<file path="config.mk">
export PLATFORM = ihp-sg13g2
export DESIGN_NAME = uart_bus_arbiter
export DESIGN_NICKNAME = d
export VERILOG_FILES = /design/src/rtl/uart_bus_arbiter.sv
export SDC_FILE = /design/constraint.sdc
export NUM_CORES = 1
export LEC_CHECK = 0
export ABC_CLOCK_PERIOD_IN_PS = 3350
export BUFFER_PORTS_ARGS = -buffer_cell sg13g2_buf_2
export CAP_MARGIN = 25
export CORE_AREA = 18 18 107 110
export CTS_CLUSTER_SIZE = 8
export DETAILED_ROUTE_END_ITERATION = 8
export DIE_AREA = 0 0 125 128
export PLACE_DENSITY = 0.85
export SETUP_SLACK_MARGIN = 0.05
export SLEW_MARGIN = 20
export SYNTH_ARGS = -nofsm -noshare
export SYNTH_HDL_FRONTEND = slang
export SYNTH_SLANG_ARGS = --single-unit
</file>
<file path="constraint.sdc">
create_clock -name clk -period 3.35 [get_ports clk]
set_clock_uncertainty 0.1 [all_clocks]
set_input_delay 0.335 -clock clk [delete_from_list [all_inputs] [get_ports clk]]
set_output_delay 0.335 -clock clk [all_outputs]
set_load 0.05 [all_outputs]
</file>
<file path="src/rtl/uart_bus_arbiter.sv">
// uart_bus_arbiter: shares the single UART register slave port between
// NUM_MASTERS bus masters. Arbitration is round-robin with zero-cycle grant.
// A request the slave does not grant at once is locked until it is granted.
// A locked request that waits too long is answered with an error response.
// Each response is routed back to the master that was granted.
module uart_bus_arbiter #(
  parameter int          NUM_MASTERS  = 2,
  parameter int          WAIT_TIMEOUT = 16,
  parameter logic [31:0] ERR_RDATA    = 32'hBAD0_0ADD
) (
  input  logic                      clk,
  input  logic                      rst_n,
  input  logic [NUM_MASTERS-1:0]    m_req,
  input  logic [NUM_MASTERS-1:0]    m_we,
  input  logic [4*NUM_MASTERS-1:0]  m_be,
  input  logic [32*NUM_MASTERS-1:0] m_addr,
  input  logic [32*NUM_MASTERS-1:0] m_wdata,
  output logic [NUM_MASTERS-1:0]    m_gnt,
  output logic [NUM_MASTERS-1:0]    m_rvalid,
  output logic [31:0]               m_rdata,
  output logic                      m_err,
  output logic                      s_req,
  output logic                      s_we,
  output logic [3:0]                s_be,
  output logic [31:0]               s_addr,
  output logic [31:0]               s_wdata,
  input  logic                      s_gnt,
  input  logic                      s_rvalid,
  input  logic [31:0]               s_rdata
);

  localparam int IDX_W = $clog2(NUM_MASTERS);
  localparam int CNT_W = $clog2(WAIT_TIMEOUT + 1);

  logic [IDX_W-1:0] rr_last_q, rr_last_d;
  logic             lock_vld_q, lock_vld_d;
  logic [IDX_W-1:0] lock_idx_q, lock_idx_d;
  logic [CNT_W-1:0] wait_cnt_q, wait_cnt_d;
  logic             resp_vld_q, resp_vld_d;
  logic [IDX_W-1:0] resp_idx_q, resp_idx_d;
  logic             resp_err_q, resp_err_d;

  logic             has_sel;
  logic [IDX_W-1:0] sel;
  logic             sel_req;
  logic             timeout;
  logic             grant;

  // Index base+off wrapped into 0..NUM_MASTERS-1 (off never exceeds NUM_MASTERS).
  function automatic logic [IDX_W-1:0] wrap_idx(input logic [IDX_W-1:0] base, input int off);
    int s;
    s = int'(base) + off;
    if (s >= NUM_MASTERS) s = s - NUM_MASTERS;
    return IDX_W'(s);
  endfunction

  // Pick the locked master, else the first requester after the last granted one.
  // The search runs from the farthest candidate inward so the nearest one wins.
  always_comb begin
    logic [IDX_W-1:0] cand;
    has_sel = 1'b0;
    sel     = '0;
    cand    = '0;
    if (lock_vld_q) begin
      has_sel = 1'b1;
      sel     = lock_idx_q;
    end else begin
      for (int off = NUM_MASTERS; off >= 1; off--) begin
        cand = wrap_idx(rr_last_q, off);
        if (m_req[cand]) begin
          has_sel = 1'b1;
          sel     = cand;
        end
      end
    end
  end

  assign sel_req = has_sel & m_req[sel];
  assign timeout = lock_vld_q & (wait_cnt_q == CNT_W'(WAIT_TIMEOUT - 1));
  // A master that dropped its request is never granted, even on timeout.
  assign grant   = sel_req & (s_gnt | timeout);

  // Forward the selected master's transfer to the slave (master 0 when idle).
  always_comb begin
    s_req   = sel_req;
    s_we    = m_we[0];
    s_be    = m_be[3:0];
    s_addr  = m_addr[31:0];
    s_wdata = m_wdata[31:0];
    for (int i = 1; i < NUM_MASTERS; i++) begin
      if (sel == IDX_W'(i)) begin
        s_we    = m_we[i];
        s_be    = m_be[4*i +: 4];
        s_addr  = m_addr[32*i +: 32];
        s_wdata = m_wdata[32*i +: 32];
      end
    end
  end

  // Decode the one-hot grant and the routed response valid.
  always_comb begin
    m_gnt    = '0;
    m_rvalid = '0;
    for (int i = 0; i < NUM_MASTERS; i++) begin
      m_gnt[i]    = grant & (sel == IDX_W'(i));
      m_rvalid[i] = resp_vld_q & (resp_idx_q == IDX_W'(i));
    end
  end

  assign m_rdata = resp_err_q ? ERR_RDATA : s_rdata;
  assign m_err   = resp_vld_q & resp_err_q;

  // Next state: a stalled selected request holds the lock and ages; anything else clears it.
  always_comb begin
    lock_vld_d = 1'b0;
    lock_idx_d = lock_idx_q;
    wait_cnt_d = '0;
    if (sel_req & ~grant) begin
      lock_vld_d = 1'b1;
      lock_idx_d = sel;
      wait_cnt_d = wait_cnt_q + CNT_W'(1);
    end
    rr_last_d  = grant ? sel : rr_last_q;
    resp_vld_d = grant;
    resp_idx_d = grant ? sel : resp_idx_q;
    resp_err_d = grant & timeout;
  end

  // State registers; reset makes master 0 the first winner and drops any pending response.
  always_ff @(posedge clk or negedge rst_n) begin
    if (!rst_n) begin
      rr_last_q  <= IDX_W'(NUM_MASTERS - 1);
      lock_vld_q <= 1'b0;
      lock_idx_q <= '0;
      wait_cnt_q <= '0;
      resp_vld_q <= 1'b0;
      resp_idx_q <= '0;
      resp_err_q <= 1'b0;
    end else begin
      rr_last_q  <= rr_last_d;
      lock_vld_q <= lock_vld_d;
      lock_idx_q <= lock_idx_d;
      wait_cnt_q <= wait_cnt_d;
      resp_vld_q <= resp_vld_d;
      resp_idx_q <= resp_idx_d;
      resp_err_q <= resp_err_d;
    end
  end

`ifndef SYNTHESIS
  // Slave responses must line up with the non-error responses the arbiter routes.
  always @(posedge clk) begin
    if (rst_n) begin
      assert (s_rvalid == (resp_vld_q & ~resp_err_q))
        else $error("uart_bus_arbiter: s_rvalid misaligned with routed response");
    end
  end
`endif

endmodule

</file>
# Word level (Yosys, flattened, before mapping)
# Index checks and enable logic that the tools add are counted.
dict set report op_classes {
  magnitude_cmp 5
  bitwise 14
  addsub 5
  n_mux 23
  n_eq_ne 1
}
# operator n
set ops {}
lappend ops {{32-bit two-way mux} 3}
lappend ops {{1-bit two-way mux} 18}
lappend ops {{1-bit bitwise AND} 10}
lappend ops {{1-bit by 2-bit < comparator with 1-bit output (second input constant)} 3}
lappend ops {{5-bit by 1-bit adder with 5-bit output (second input constant)} 1}
lappend ops {{5-bit by 4-bit equality test with 1-bit output (second input constant)} 1}
lappend ops {{5-bit two-way mux} 1}
lappend ops {{4-bit two-way mux} 1}
lappend ops {{1-bit by 2-bit adder with 3-bit output (second input constant)} 1}
lappend ops {{3-bit by 2-bit >= comparator with 1-bit output (second input constant)} 1}
lappend ops {{1-bit NOT} 3}
lappend ops {{1-bit by 1-bit adder with 2-bit output (second input constant)} 1}
lappend ops {{2-bit >= comparator (second input constant)} 1}
lappend ops {{1-bit subtractor (second input constant)} 2}
lappend ops {{1-bit OR} 1}
dict set report totals {
  regBits 11
  in_bits 176
  word_cells 55
  out_inout_bits 107
}

# Longest topological paths before layout
# Gate-level depths: netlist of the first run.
dict set report logic_depth {
  depth_word 16
  ltp_mapped 5
  mapped_depth_nobuf 4
}

# Worst setup path before layout of the first run
# OpenSTA, ideal clock, no wires.
dict set report synth_timing {
  kind {input port to output port}
  startpoint {input port m_req[0]}
  endpoint {output port s_addr[0]}
  arrival_time_ps 1174
  path_stages 5
  path_slack_ps 1741
  n_path_buf 2
  t_required_ps 2915
  path_cell_list {nor2b_1 -> o21ai_1 -> buf_1 -> buf_1 -> mux2_1}
}
dict set report synth_via {
  elab_chain_len 6
  word_cells_on_any_way 8
  classes_between {mux (8)}
}
# element line
set synth_rtl {}
lappend synth_rtl {{start, declared} 13} ;# input logic [NUM_MASTERS-1:0] m_req,
lappend synth_rtl {{1-bit two-way mux (implied by the code) (2 in series)} 70} ;# if (m_req[cand]) begin
lappend synth_rtl {{1-bit two-way mux} 70}
lappend synth_rtl {{1-bit two-way mux (*)} 70}
lappend synth_rtl {{1-bit two-way mux (*)} 64} ;# if (lock_vld_q) begin
lappend synth_rtl {{32-bit two-way mux (*)} 91} ;# if (sel == IDX_W'(i)) begin
lappend synth_rtl {{end, declared} 25} ;# output logic [31:0] s_addr,
# Every way passes the cells marked *; elsewhere a longest branch is shown, timed or not. The select of a mux whose other input is x is not followed.

# Worst setup path in the final report of the first run
dict set report layout_timing {
  startpoint {register lock_vld_q}
  endpoint {output port s_wdata[18]}
}
dict set report layout_via {
  elab_chain_len 2
}
# element line
set layout_rtl {}
lappend layout_rtl {{start, declared} 36} ;# logic lock_vld_q, lock_vld_d;
lappend layout_rtl {{start signal, assigned} 141} ;# lock_vld_q <= lock_vld_d;
lappend layout_rtl {{1-bit two-way mux} 64}
lappend layout_rtl {{32-bit two-way mux} 91}
lappend layout_rtl {{end, declared} 26} ;# output logic [31:0] s_wdata,
# Every way passes these cells.

==> reports/qor.yml, run 1 <==
clock_tree:
  cts_max_level: 1
  cts_sinks: 11
  path_clk_slew_ps: 40
  hold_buffers: 0
  clockBufferDepth: 2
  clockRootBuffer: "buf_4"
  cts_tree: "built"
  cts_buffers: 3
  ctsResizeCount: 0
  clk_latency_ps: 160
  cts_setup_buffers: 0
worst_setup_path:
  critical_path.max_fanout: 8
  r2r-start: "wait_cnt_q[0]"
  crit_path_end_kind: "output pin"
  cp_num_buf_inv: 4
  worstSetupPathType: "reg -> out"
  slowest_stage: "buf_1"
  worst_setup_path_start_kind: "register"
  max_stage_delay_ps: 260
  rr_worst_depth: 4
  rrSetupSlack_ps: 1990
  critPathTopFamily: "buffers and inverters"
  path_cells: "nand2b_1 > o21ai_1 > buf_1 > buf_1 > buf_1 > mux2_1 > buf_2"
  reg2reg_to: "rr_last_q"
  crit_top_cell: "buf_1"
  crit_required_ps: 2910
  arrival_ps: 1680
floorplan:
  dieWidth_um: 125
  nWellTaps: 0
  die_y_um: 128
  ios: 283
  start_util_pct: 31.8
  die_area_sq_um: 16000
  fp.coreArea_sq_um: 8010
  num_rows: 24
timing:
  final.min_clock_period_ps: 2110
  worst_pin_slew_ps: 342
  layout_setup_ws_ps: 1240
  finalSetupViolations: 0
  setup_tns_ps: 0
  hold_violations: 0
  drv_fanout: 0
  max_freq_mhz: 473
  final_max_slew_viol_count: 0
  period_share_pct: 63.1
  rsz0062_at_grt: "false"
  relSlewSlack_pct: 86.4
  hold_ws_ps: 220
final_layout:
  n_antenna_cell: 0
  layout.nets: 629
  nFillCells: 440
  fin_cells: 452
  post_route_cells_drive_above_1_share_pct: 63.1
  area_growth_syn_to_layout_pct: 103
logic_synthesis:
  yosys_warnings: 1
  synth.distinct_cells: 20
  synth_area_leaders: "mux2_1, dfrbpq_1, nor2b_1"
  ys_seq_area_share_pct: 21.1
  syn_area_per_cell_sq_um: 15.7
  yosysTopAreaCell: "mux2_1"
  syn_inst: 162
  synth_top_area_share_pct: 51.2
  synth_seq_cells: 11
  syn-num-nets: 338
  synth_area_sq_um: 2550
hold_path:
  hold_path_depth: 2
  hold_start: "wait_cnt_q[4]"
  hold_end: "wait_cnt_q[4]"
  hold_path.class: "reg -> reg"
power_and_ir_drop:
  ir_drop_mv: 1.49
  swShare_pct: 47.6
  p_int_w: 0.000527
  seqPwrFrac_pct: 21.1
  p_comb_share_pct: 72.9
  power_leakage_nw: 219
  pwr-share-clk_pct: 6.0
  p_switching_w: 0.000480
  p_per_area_nw_per_um2: 194
grt:
  grt_overflow: 0
  grt_pass1_wl_um: 19700
  first_global_vias: 2231
  grt_antenna_before_repair: 0
  grt_max_degree: 9
  grt_use_total_pct: 11.8
place:
  portBuffers: 281
  place_inst: 448
  hpwl_um: 13700
  gp_routability_congestion: 0.646
  place_ws_ps: 1270
route:
  wire_per_inst_um: 32.6
  first_pass_iters: 4
  first_iter_violations: 118
  finalWirelength_um: 14700
  drc: 0
  vias: 2248
  antenna_left: 0
  via_per_inst: 4.97
job:
  drv_cap: 0
outcome:
  status: "complete, no violations"
cells by family after synthesis:
group | Yosys count | share of synthesized area [%]
XOR/XNOR | 3 | 1.71
AND/OR/NAND/NOR | 56 | 19.6
buffers and inverters | 14 | 3.84
AO/OA/AOI/OAI | 6 | 2.49
flip-flops | 11 | 21.1
multiplexers | 72 | 51.2
cell usage in the layout, fill, tap and decap left out:
cell type,instances
nor3_1,1
dfrbpq_1,11
inv_1,3
xnor2_1,1
a21oi_1,3
a21o_1,1
mux2_1,72
nand2b_1,2
buf_2,281
a221oi_1,1
or3_2,1
and2_1,5
nor2_1,6
nor2b_1,18
buf_1,17
or2_1,18
nand4_1,1
o21ai_1,1
xor2_1,2
nand2_1,3
nand3_1,1
buf_4,3
stage by stage:
stage	instance area [sq um]	utilization [%]	total power (W)
detailed placement	5130	64.1	0.000948
finish	5180	64.7	0.00101
CTS	5180	64.7	0.00101
global placement	5130	64.1	0.000936
floorplan	2550	-	0.000717
global route	5180	64.7	0.00105
tightest hold or removal path, delay by kind of cell, from the launching register on:
| kind | cells | cell delay [ps] |
|---|---|---|
| simple gates | 1 | 40 |
| compound gates | 1 | 50 |
| flops | 1 | 190 |
power groups by stage:
stage                Clock, W  Sequential, W  Combinational (W)
floorplan                   0       0.000212           0.000505
global placement            0       0.000214           0.000722
detailed placement          0       0.000215           0.000733
CTS                 0.0000604       0.000213           0.000734
global route        0.0000665       0.000215           0.000765
finish              0.0000599       0.000213           0.000734
synthesized netlist by cell type (all sizes together):
master	count
xor2	2
and2	5
mux2	72
nand3	1
a21oi	3
or2	18
nand2b	2
inv	2
dfrbpq	11
nor3	1
buf	12
xnor2	1
o21ai	1
a21o	1
a221oi	1
or3	1
nor2b	18
nand4	1
nand2	3
nor2	6
registers in the layout, summed over array words and instances, names as in the netlist:
name / flops
resp_idx_q: 1
rr_last_q: 1
resp_vld_q: 1
lock_idx_q: 1
wait_cnt_q: 5
lock_vld_q: 1
resp_err_q: 1
cell type report:
| cell class | instances | area (sq um) | area share (%) |
|---|---|---|---|
| sequential | 11 | 539 | 10.4 |
| clock buffer | 3 | 43.5 | 0.840 |
| multi-input combinational | 137 | 1910 | 36.9 |
| timing repair buffer | 298 | 2670 | 51.6 |
| inverter | 2 | 10.9 | 0.210 |
| clock inverter | 1 | 5.44 | 0.105 |
worst max-delay path by stage:
stage                from           to  cells past startpoint
2_1_floorplan    m_req[0]    s_addr[0]                      5
3_3_place_gp     m_req[0]  s_wdata[18]                      8
3_5_place_dp     m_req[0]  s_wdata[18]                      8
4_1_cts        lock_vld_q  s_wdata[18]                      7
5_1_grt        lock_vld_q  s_wdata[18]                      7
6_report       lock_vld_q  s_wdata[18]                      7
routing by layer:
layer | up-vias | global-route usage, % | wire (um)
Metal5 | - | 0 | 0
Metal4 | 0 | 0.944 | 436
Metal3 | 50 | 17.6 | 6290
Metal2 | 1045 | 30.8 | 7990
Metal1 | 1153 | - | -
Note: power is estimated with default switching activity, not from simulation.
==> run 2, diff against run 1 <==
--- a/config.mk
+++ b/config.mk
@@ -5,14 +5,14 @@
 export SDC_FILE = /design/constraint.sdc
 export NUM_CORES = 1
 export LEC_CHECK = 0
-export ABC_CLOCK_PERIOD_IN_PS = 3350
+export ABC_CLOCK_PERIOD_IN_PS = 1800
 export BUFFER_PORTS_ARGS = -buffer_cell sg13g2_buf_2
 export CAP_MARGIN = 25
-export CORE_AREA = 18 18 107 110
+export CORE_AREA = 18 18 117 120
 export CTS_CLUSTER_SIZE = 8
 export DETAILED_ROUTE_END_ITERATION = 8
-export DIE_AREA = 0 0 125 128
-export PLACE_DENSITY = 0.85
+export DIE_AREA = 0 0 135 138
+export PLACE_DENSITY = 0.73
 export SETUP_SLACK_MARGIN = 0.05
 export SLEW_MARGIN = 20
 export SYNTH_ARGS = -nofsm -noshare
==> constraint.sdc (replaced) <==
create_clock -name clk -period 1.8 [get_ports clk]
set_clock_uncertainty 0.1 [all_clocks]
set_input_delay 0.18 -clock clk [delete_from_list [all_inputs] [get_ports clk]]
set_output_delay 0.18 -clock clk [all_outputs]
set_load 0.05 [all_outputs]
==> run 2 against run 1 <==
Count of clock-buffer cells in the layout did not move; die area rose by 16%; clock power rose by 100%.
==> reports/qor.yml, run 2 (synthesis gave the netlist of run 1 again) <==
floorplan:
  die_y_um: 138  # +7.8%
  nWellTaps: 0  # unchanged
  fp.coreArea_sq_um: 9670  # +21%
  ios: 283  # unchanged
  num_rows: 26  # +8.3%
  start_util_pct: 26.4  # -5.5 points
  die_area_sq_um: 18600  # +16%
  dieWidth_um: 135  # +8.0%
clock_tree:
  hold_buffers: 0  # unchanged
  clockRootBuffer: "buf_4"
  cts_max_level: 1  # unchanged
  cts_sinks: 11  # unchanged
  cts_buffers: 3  # unchanged
  clk_latency_ps: 180  # +20 ps
  clockBufferDepth: 2  # unchanged
  path_clk_slew_ps: 50  # about the same
  cts_tree: "built"
power_and_ir_drop:
  p_switching_w: 0.000903  # +88%
  p_comb_share_pct: 73.0  # about the same
  ir_drop_mv: 2.28  # +53%
  p_per_area_nw_per_um2: 363  # +87%
  pwr-share-clk_pct: 6.3  # +0.3 points
  seqPwrFrac_pct: 20.6  # -0.5 points
  swShare_pct: 47.2  # -0.41 points
  p_int_w: 0.00101  # +91%
  power_leakage_nw: 317  # +45%
timing:
  rsz0062_at_grt: "false"
  setup_tns_ps: 0  # unchanged
  max_freq_mhz: 612
  worst_pin_slew_ps: 224  # -117 ps
  layout_setup_ws_ps: 167  # -1070 ps
  final.min_clock_period_ps: 1630
  relSlewSlack_pct: 91.1  # +4.7 points
  drv_fanout: 0  # unchanged
  period_share_pct: 90.7
  finalSetupViolations: 0  # unchanged
  hold_violations: 0  # unchanged
  final_max_slew_viol_count: 0  # unchanged
grt:
  first_global_vias: 2293  # +2.8%
  grt_use_total_pct: 9.47  # -2.4 points
  grt_max_degree: 9  # unchanged
  grt_overflow: 0  # unchanged
  grt_pass1_wl_um: 18900  # -3.9%
  grt_antenna_before_repair: 0  # unchanged
final_layout:
  area_growth_syn_to_layout_pct: 106
  post_route_cells_drive_above_1_share_pct: 65.1  # +2.0 points
  final_cell_mix: "buf_2, mux2_1, nor2b_1, or2_1, dfrbpq_1"
  n_antenna_cell: 0  # unchanged
  regMostFlops: "wait_cnt_q"
  layout.nets: 635  # +0.95%
  layout.cells.most_common: "buf_2"
  largest_register_ffs: 5  # unchanged
route:
  first_iter_violations: 113  # -4.2%
  via_per_inst: 4.77  # -4.1%
  vias: 2184  # -2.8%
  finalWirelength_um: 14000  # -4.9%
  wire_per_inst_um: 30.6  # -6.1%
  first_pass_iters: 4  # unchanged
  antenna_left: 0  # unchanged
  drc: 0  # unchanged
place:
  place_ws_ps: 138  # -1140 ps
  gp_routability_congestion: 0.674  # +4.3%
  hpwl_um: 12700  # -7.2%
  portBuffers: 281  # unchanged
worst_setup_path:
  crit_path_end_kind: "output pin"
  critical_path.max_fanout: 8  # unchanged
  rr_worst_depth: 6  # +2
  endpoint: "s_addr[6]"
  reg2reg_to: "resp_idx_q"
  crit_start: "lock_vld_q"
  crit_required_ps: 1520  # -1390 ps
  arrival_ps: 1350  # -330 ps
  rrSetupSlack_ps: 480  # -1510 ps
  r2r-start: "wait_cnt_q[0]"
  worst_setup_path_start_kind: "register"
  worstSetupPathType: "reg -> out"
hold_path:
  hold_path.class: "in -> async"
outcome:
  status: "complete, no violations"
job:
  drv_cap: 0  # unchanged
==> run 2: cell type report <==
class | count | area, sq um
Clock buffer | 3 | 43.5
Clock inverter | 1 | 5.44
Fill cell | 573 | 4410
Inverter | 2 | 10.9
Multi-Input combinational cell | 137 | 1910
Sequential cell | 11 | 539
Timing Repair Buffer | 304 | 2750
==> run 2: worst max-delay path, stage by stage, from the launching register on <==
cell	delay (ps)
dfrbpq_1	230
nand2b_1	110
o21ai_1	100
buf_1	110
buf_2	120
buf_2	170
mux2_1	190
buf_2	140
==> run 2: routing by layer <==
layer   vias up  GRT usage, %  wire [um]
Metal5        -             0          0
Metal4        0         0.196        379
Metal3       34          15.9       6780
Metal2      985          22.4       6850
Metal1     1165             -          -
==> run 2: worst min-delay path by stage <==
stage,slack (ps),end,depth (start not counted)
final,100,resp_err_q,1
after global routing,90,resp_err_q,1
after CTS,90,resp_err_q,1
after detailed placement,200,wait_cnt_q[4],2
after global placement,200,wait_cnt_q[4],2
after floorplan,180,lock_idx_q,0
==> run 2: per-stage QoR <==
stage | hold slack, ps | cells | util (%) | total power (W) | instance area [sq um]
global route | 85.8 | 458 | 54.4 | 0.00199 | 5260
floorplan | 177 | 162 | - | 0.00133 | 2550
global placement | 198 | 448 | 53.2 | 0.00175 | 5140
detailed placement | 201 | 448 | 53.2 | 0.00177 | 5140
CTS | 93.5 | 455 | 53.9 | 0.00190 | 5220
finish | 96.1 | 458 | 54.4 | 0.00191 | 5260
==> run 2: repair_timing <==
action                     CTS  global route
resized for setup            0             8
pin swaps                    1             1
setup buffers                3             3
setup endpoints to repair   44            43
==> run 2: power groups by stage <==
stage,clock [W],combinational (W),sequential [W]
floorplan,0,0.000940,0.000394
global placement,0,0.00136,0.000398
detailed placement,0,0.00137,0.000398
CTS,0.000124,0.00138,0.000394
global route,0.000136,0.00145,0.000399
finish,0.000120,0.00140,0.000395
==> run 3, diff against run 2 <==
--- a/config.mk
+++ b/config.mk
@@ -13,6 +13,7 @@
 export DETAILED_ROUTE_END_ITERATION = 8
 export DIE_AREA = 0 0 135 138
 export PLACE_DENSITY = 0.73
+export RECOVER_POWER = 25
 export SETUP_SLACK_MARGIN = 0.05
 export SLEW_MARGIN = 20
 export SYNTH_ARGS = -nofsm -noshare
==> run 3 against run 2 <==
Power down 0.37%; first-iteration DRC count down 5.3%; non-clock buffer count unchanged; global-route usage unchanged; count of clock-buffer cells in the layout unchanged; critical path type unchanged; largest power group unchanged.
==> reports/qor.yml, run 3 (synthesis gave the netlist of run 1 again) <==
outcome:
  status: "complete, no violations"
final_layout:
  layout.cells.most_common: "buf_2"
  largest_register_ffs: 5  # unchanged
  n_antenna_cell: 0  # unchanged
  area_growth_syn_to_layout_pct: 105
  final_cell_mix: "buf_2, mux2_1, buf_1, nor2b_1, or2_1"
  layout.nets: 635  # unchanged
  regMostFlops: "wait_cnt_q"
  post_route_cells_drive_above_1_share_pct: 62.0  # -3.1 points
worst_setup_path:
  arrival_ps: 1350  # about the same
  crit_required_ps: 1520  # about the same
  worstSetupPathType: "reg -> out"
  worst_setup_path_start_kind: "register"
  critical_path.max_fanout: 8  # unchanged
  crit_path_end_kind: "output pin"
timing:
  hold_violations: 0  # unchanged
  final.min_clock_period_ps: 1630  # -1.80 ps
  max_freq_mhz: 613  # +0.11%
  period_share_pct: 90.6  # -0.10 points
  worst_pin_slew_ps: 240  # +15.7 ps
  drv_fanout: 0  # unchanged
  final_max_slew_viol_count: 0  # unchanged
  hold_ws_ps: 116  # +20.4 ps
  setup_tns_ps: 0  # unchanged
  finalSetupViolations: 0  # unchanged
  rsz0062_at_grt: "false"
  relSlewSlack_pct: 90.4  # -0.63 points
clock_tree:
  cts_sinks: 11  # unchanged
  clk_latency_ps: 170  # about the same
  clockRootBuffer: "buf_4"
  clockBufferDepth: 2  # unchanged
  cts_max_level: 1  # unchanged
  hold_buffers: 0  # unchanged
  path_clk_slew_ps: 40  # about the same
  cts_tree: "built"
  cts_buffers: 3  # unchanged
route:
  finalWirelength_um: 14000  # -0.31%
  wire_per_inst_um: 30.5  # -0.31%
  vias: 2167  # -0.78%
  antenna_left: 0  # unchanged
  wl_metal4_um: 314  # -17%
  first_pass_iters: 4  # unchanged
  metal2_length_um: 6880  # +0.48%
  via_per_inst: 4.73  # -0.78%
  first_iter_violations: 107  # -5.3%
  wl_metal3_um: 6770  # -0.16%
  drc: 0  # unchanged
grt:
  grt_use_total_pct: 9.47  # unchanged
  grt_antenna_before_repair: 0  # unchanged
  grt_pass1_wl_um: 18900  # unchanged
  first_global_vias: 2293  # unchanged
  grt_max_degree: 9  # unchanged
  grt_overflow: 0  # unchanged
place:
  gp_routability_congestion: 0.674  # unchanged
  portBuffers: 281  # unchanged
  hpwl_um: 12700  # unchanged
floorplan:
  die_y_um: 138  # unchanged
  start_util_pct: 26.4  # unchanged
  ios: 283  # unchanged
  die_area_sq_um: 18600  # unchanged
  nWellTaps: 0  # unchanged
  dieWidth_um: 135  # unchanged
  num_rows: 26  # unchanged
  fp.coreArea_sq_um: 9670  # unchanged
power_and_ir_drop:
  total_power_w: 0.00190  # -0.37%
  power_leakage_nw: 317  # about the same
  p_per_area_nw_per_um2: 364  # +0.11%
  ir_drop_mv: 2.28  # about the same
hold_path:
  hold_path.class: "in -> reg"
job:
  drv_cap: 0  # unchanged
## run 3: cell count changes in the layout (fill, tap and decap cells not counted)
cell | before | now
buf_1 | 10 | 24
buf_2 | 292 | 278
## run 3: final timing paths
kind	cells past startpoint	slack, ps	startpoint	endpoint
setup / recovery	7	170	lock_vld_q	s_addr[6]
hold / removal	3	120	s_gnt	lock_vld_q
setup reg to reg	6	490	wait_cnt_q[0]	resp_idx_q
hold reg to reg	2	220	wait_cnt_q[4]	wait_cnt_q[4]
max in group asynchronous	2	1170	rst_n	wait_cnt_q[2]
min in group asynchronous	1	130	rst_n	resp_err_q
## run 3: metal layers
metal   share of wire, %  up-vias  global-route usage (%)
Metal1                 -     1164                       -
Metal2                49      973                    22.4
Metal4               2.2        0                   0.196
Metal3                48       30                    15.9
Metal5                 0        -                       0
## run 3: critical path, stage by stage (launching register included)
cell and delay, ps:
dfrbpq_1 230, nand2b_1 110, o21ai_1 100, buf_1 110
buf_2 120, buf_2 170, mux2_1 190, buf_2 140
## run 3: area by class of cell
cell class                 instances  area [sq um]
fill                             577          4430
clock buffer                       3          43.5
inverter                           2          10.9
clock inverter                     1          5.44
multi-input combinational        137          1910
timing repair buffer             304          2730
sequential                        11           539
## run 3: what timing repair did
item,4_1_cts,5_1_grt
setup buffers,3,3
endpoints found under the setup margin,44,43
resized for setup,0,8
pin swaps,1,1
## run 3: metrics by stage
step                cells  instance area (sq um)  setup WS [ps]  util [%]
floorplan             162                   2550            442         -
global placement      448                   5140            178      53.2
detailed placement    448                   5140            138      53.2
CTS                   455                   5220           67.6      53.9
global route          458                   5240           55.8      54.1
finish                458                   5240            169      54.1
## run 3: power breakdown
group / internal [W] / switching (W) / total, W
Combinational: 0.000564 / 0.000826 / 0.00139
Clock: 0.0000630 / 0.0000559 / 0.000119
Sequential: 0.000377 / 0.0000178 / 0.000395
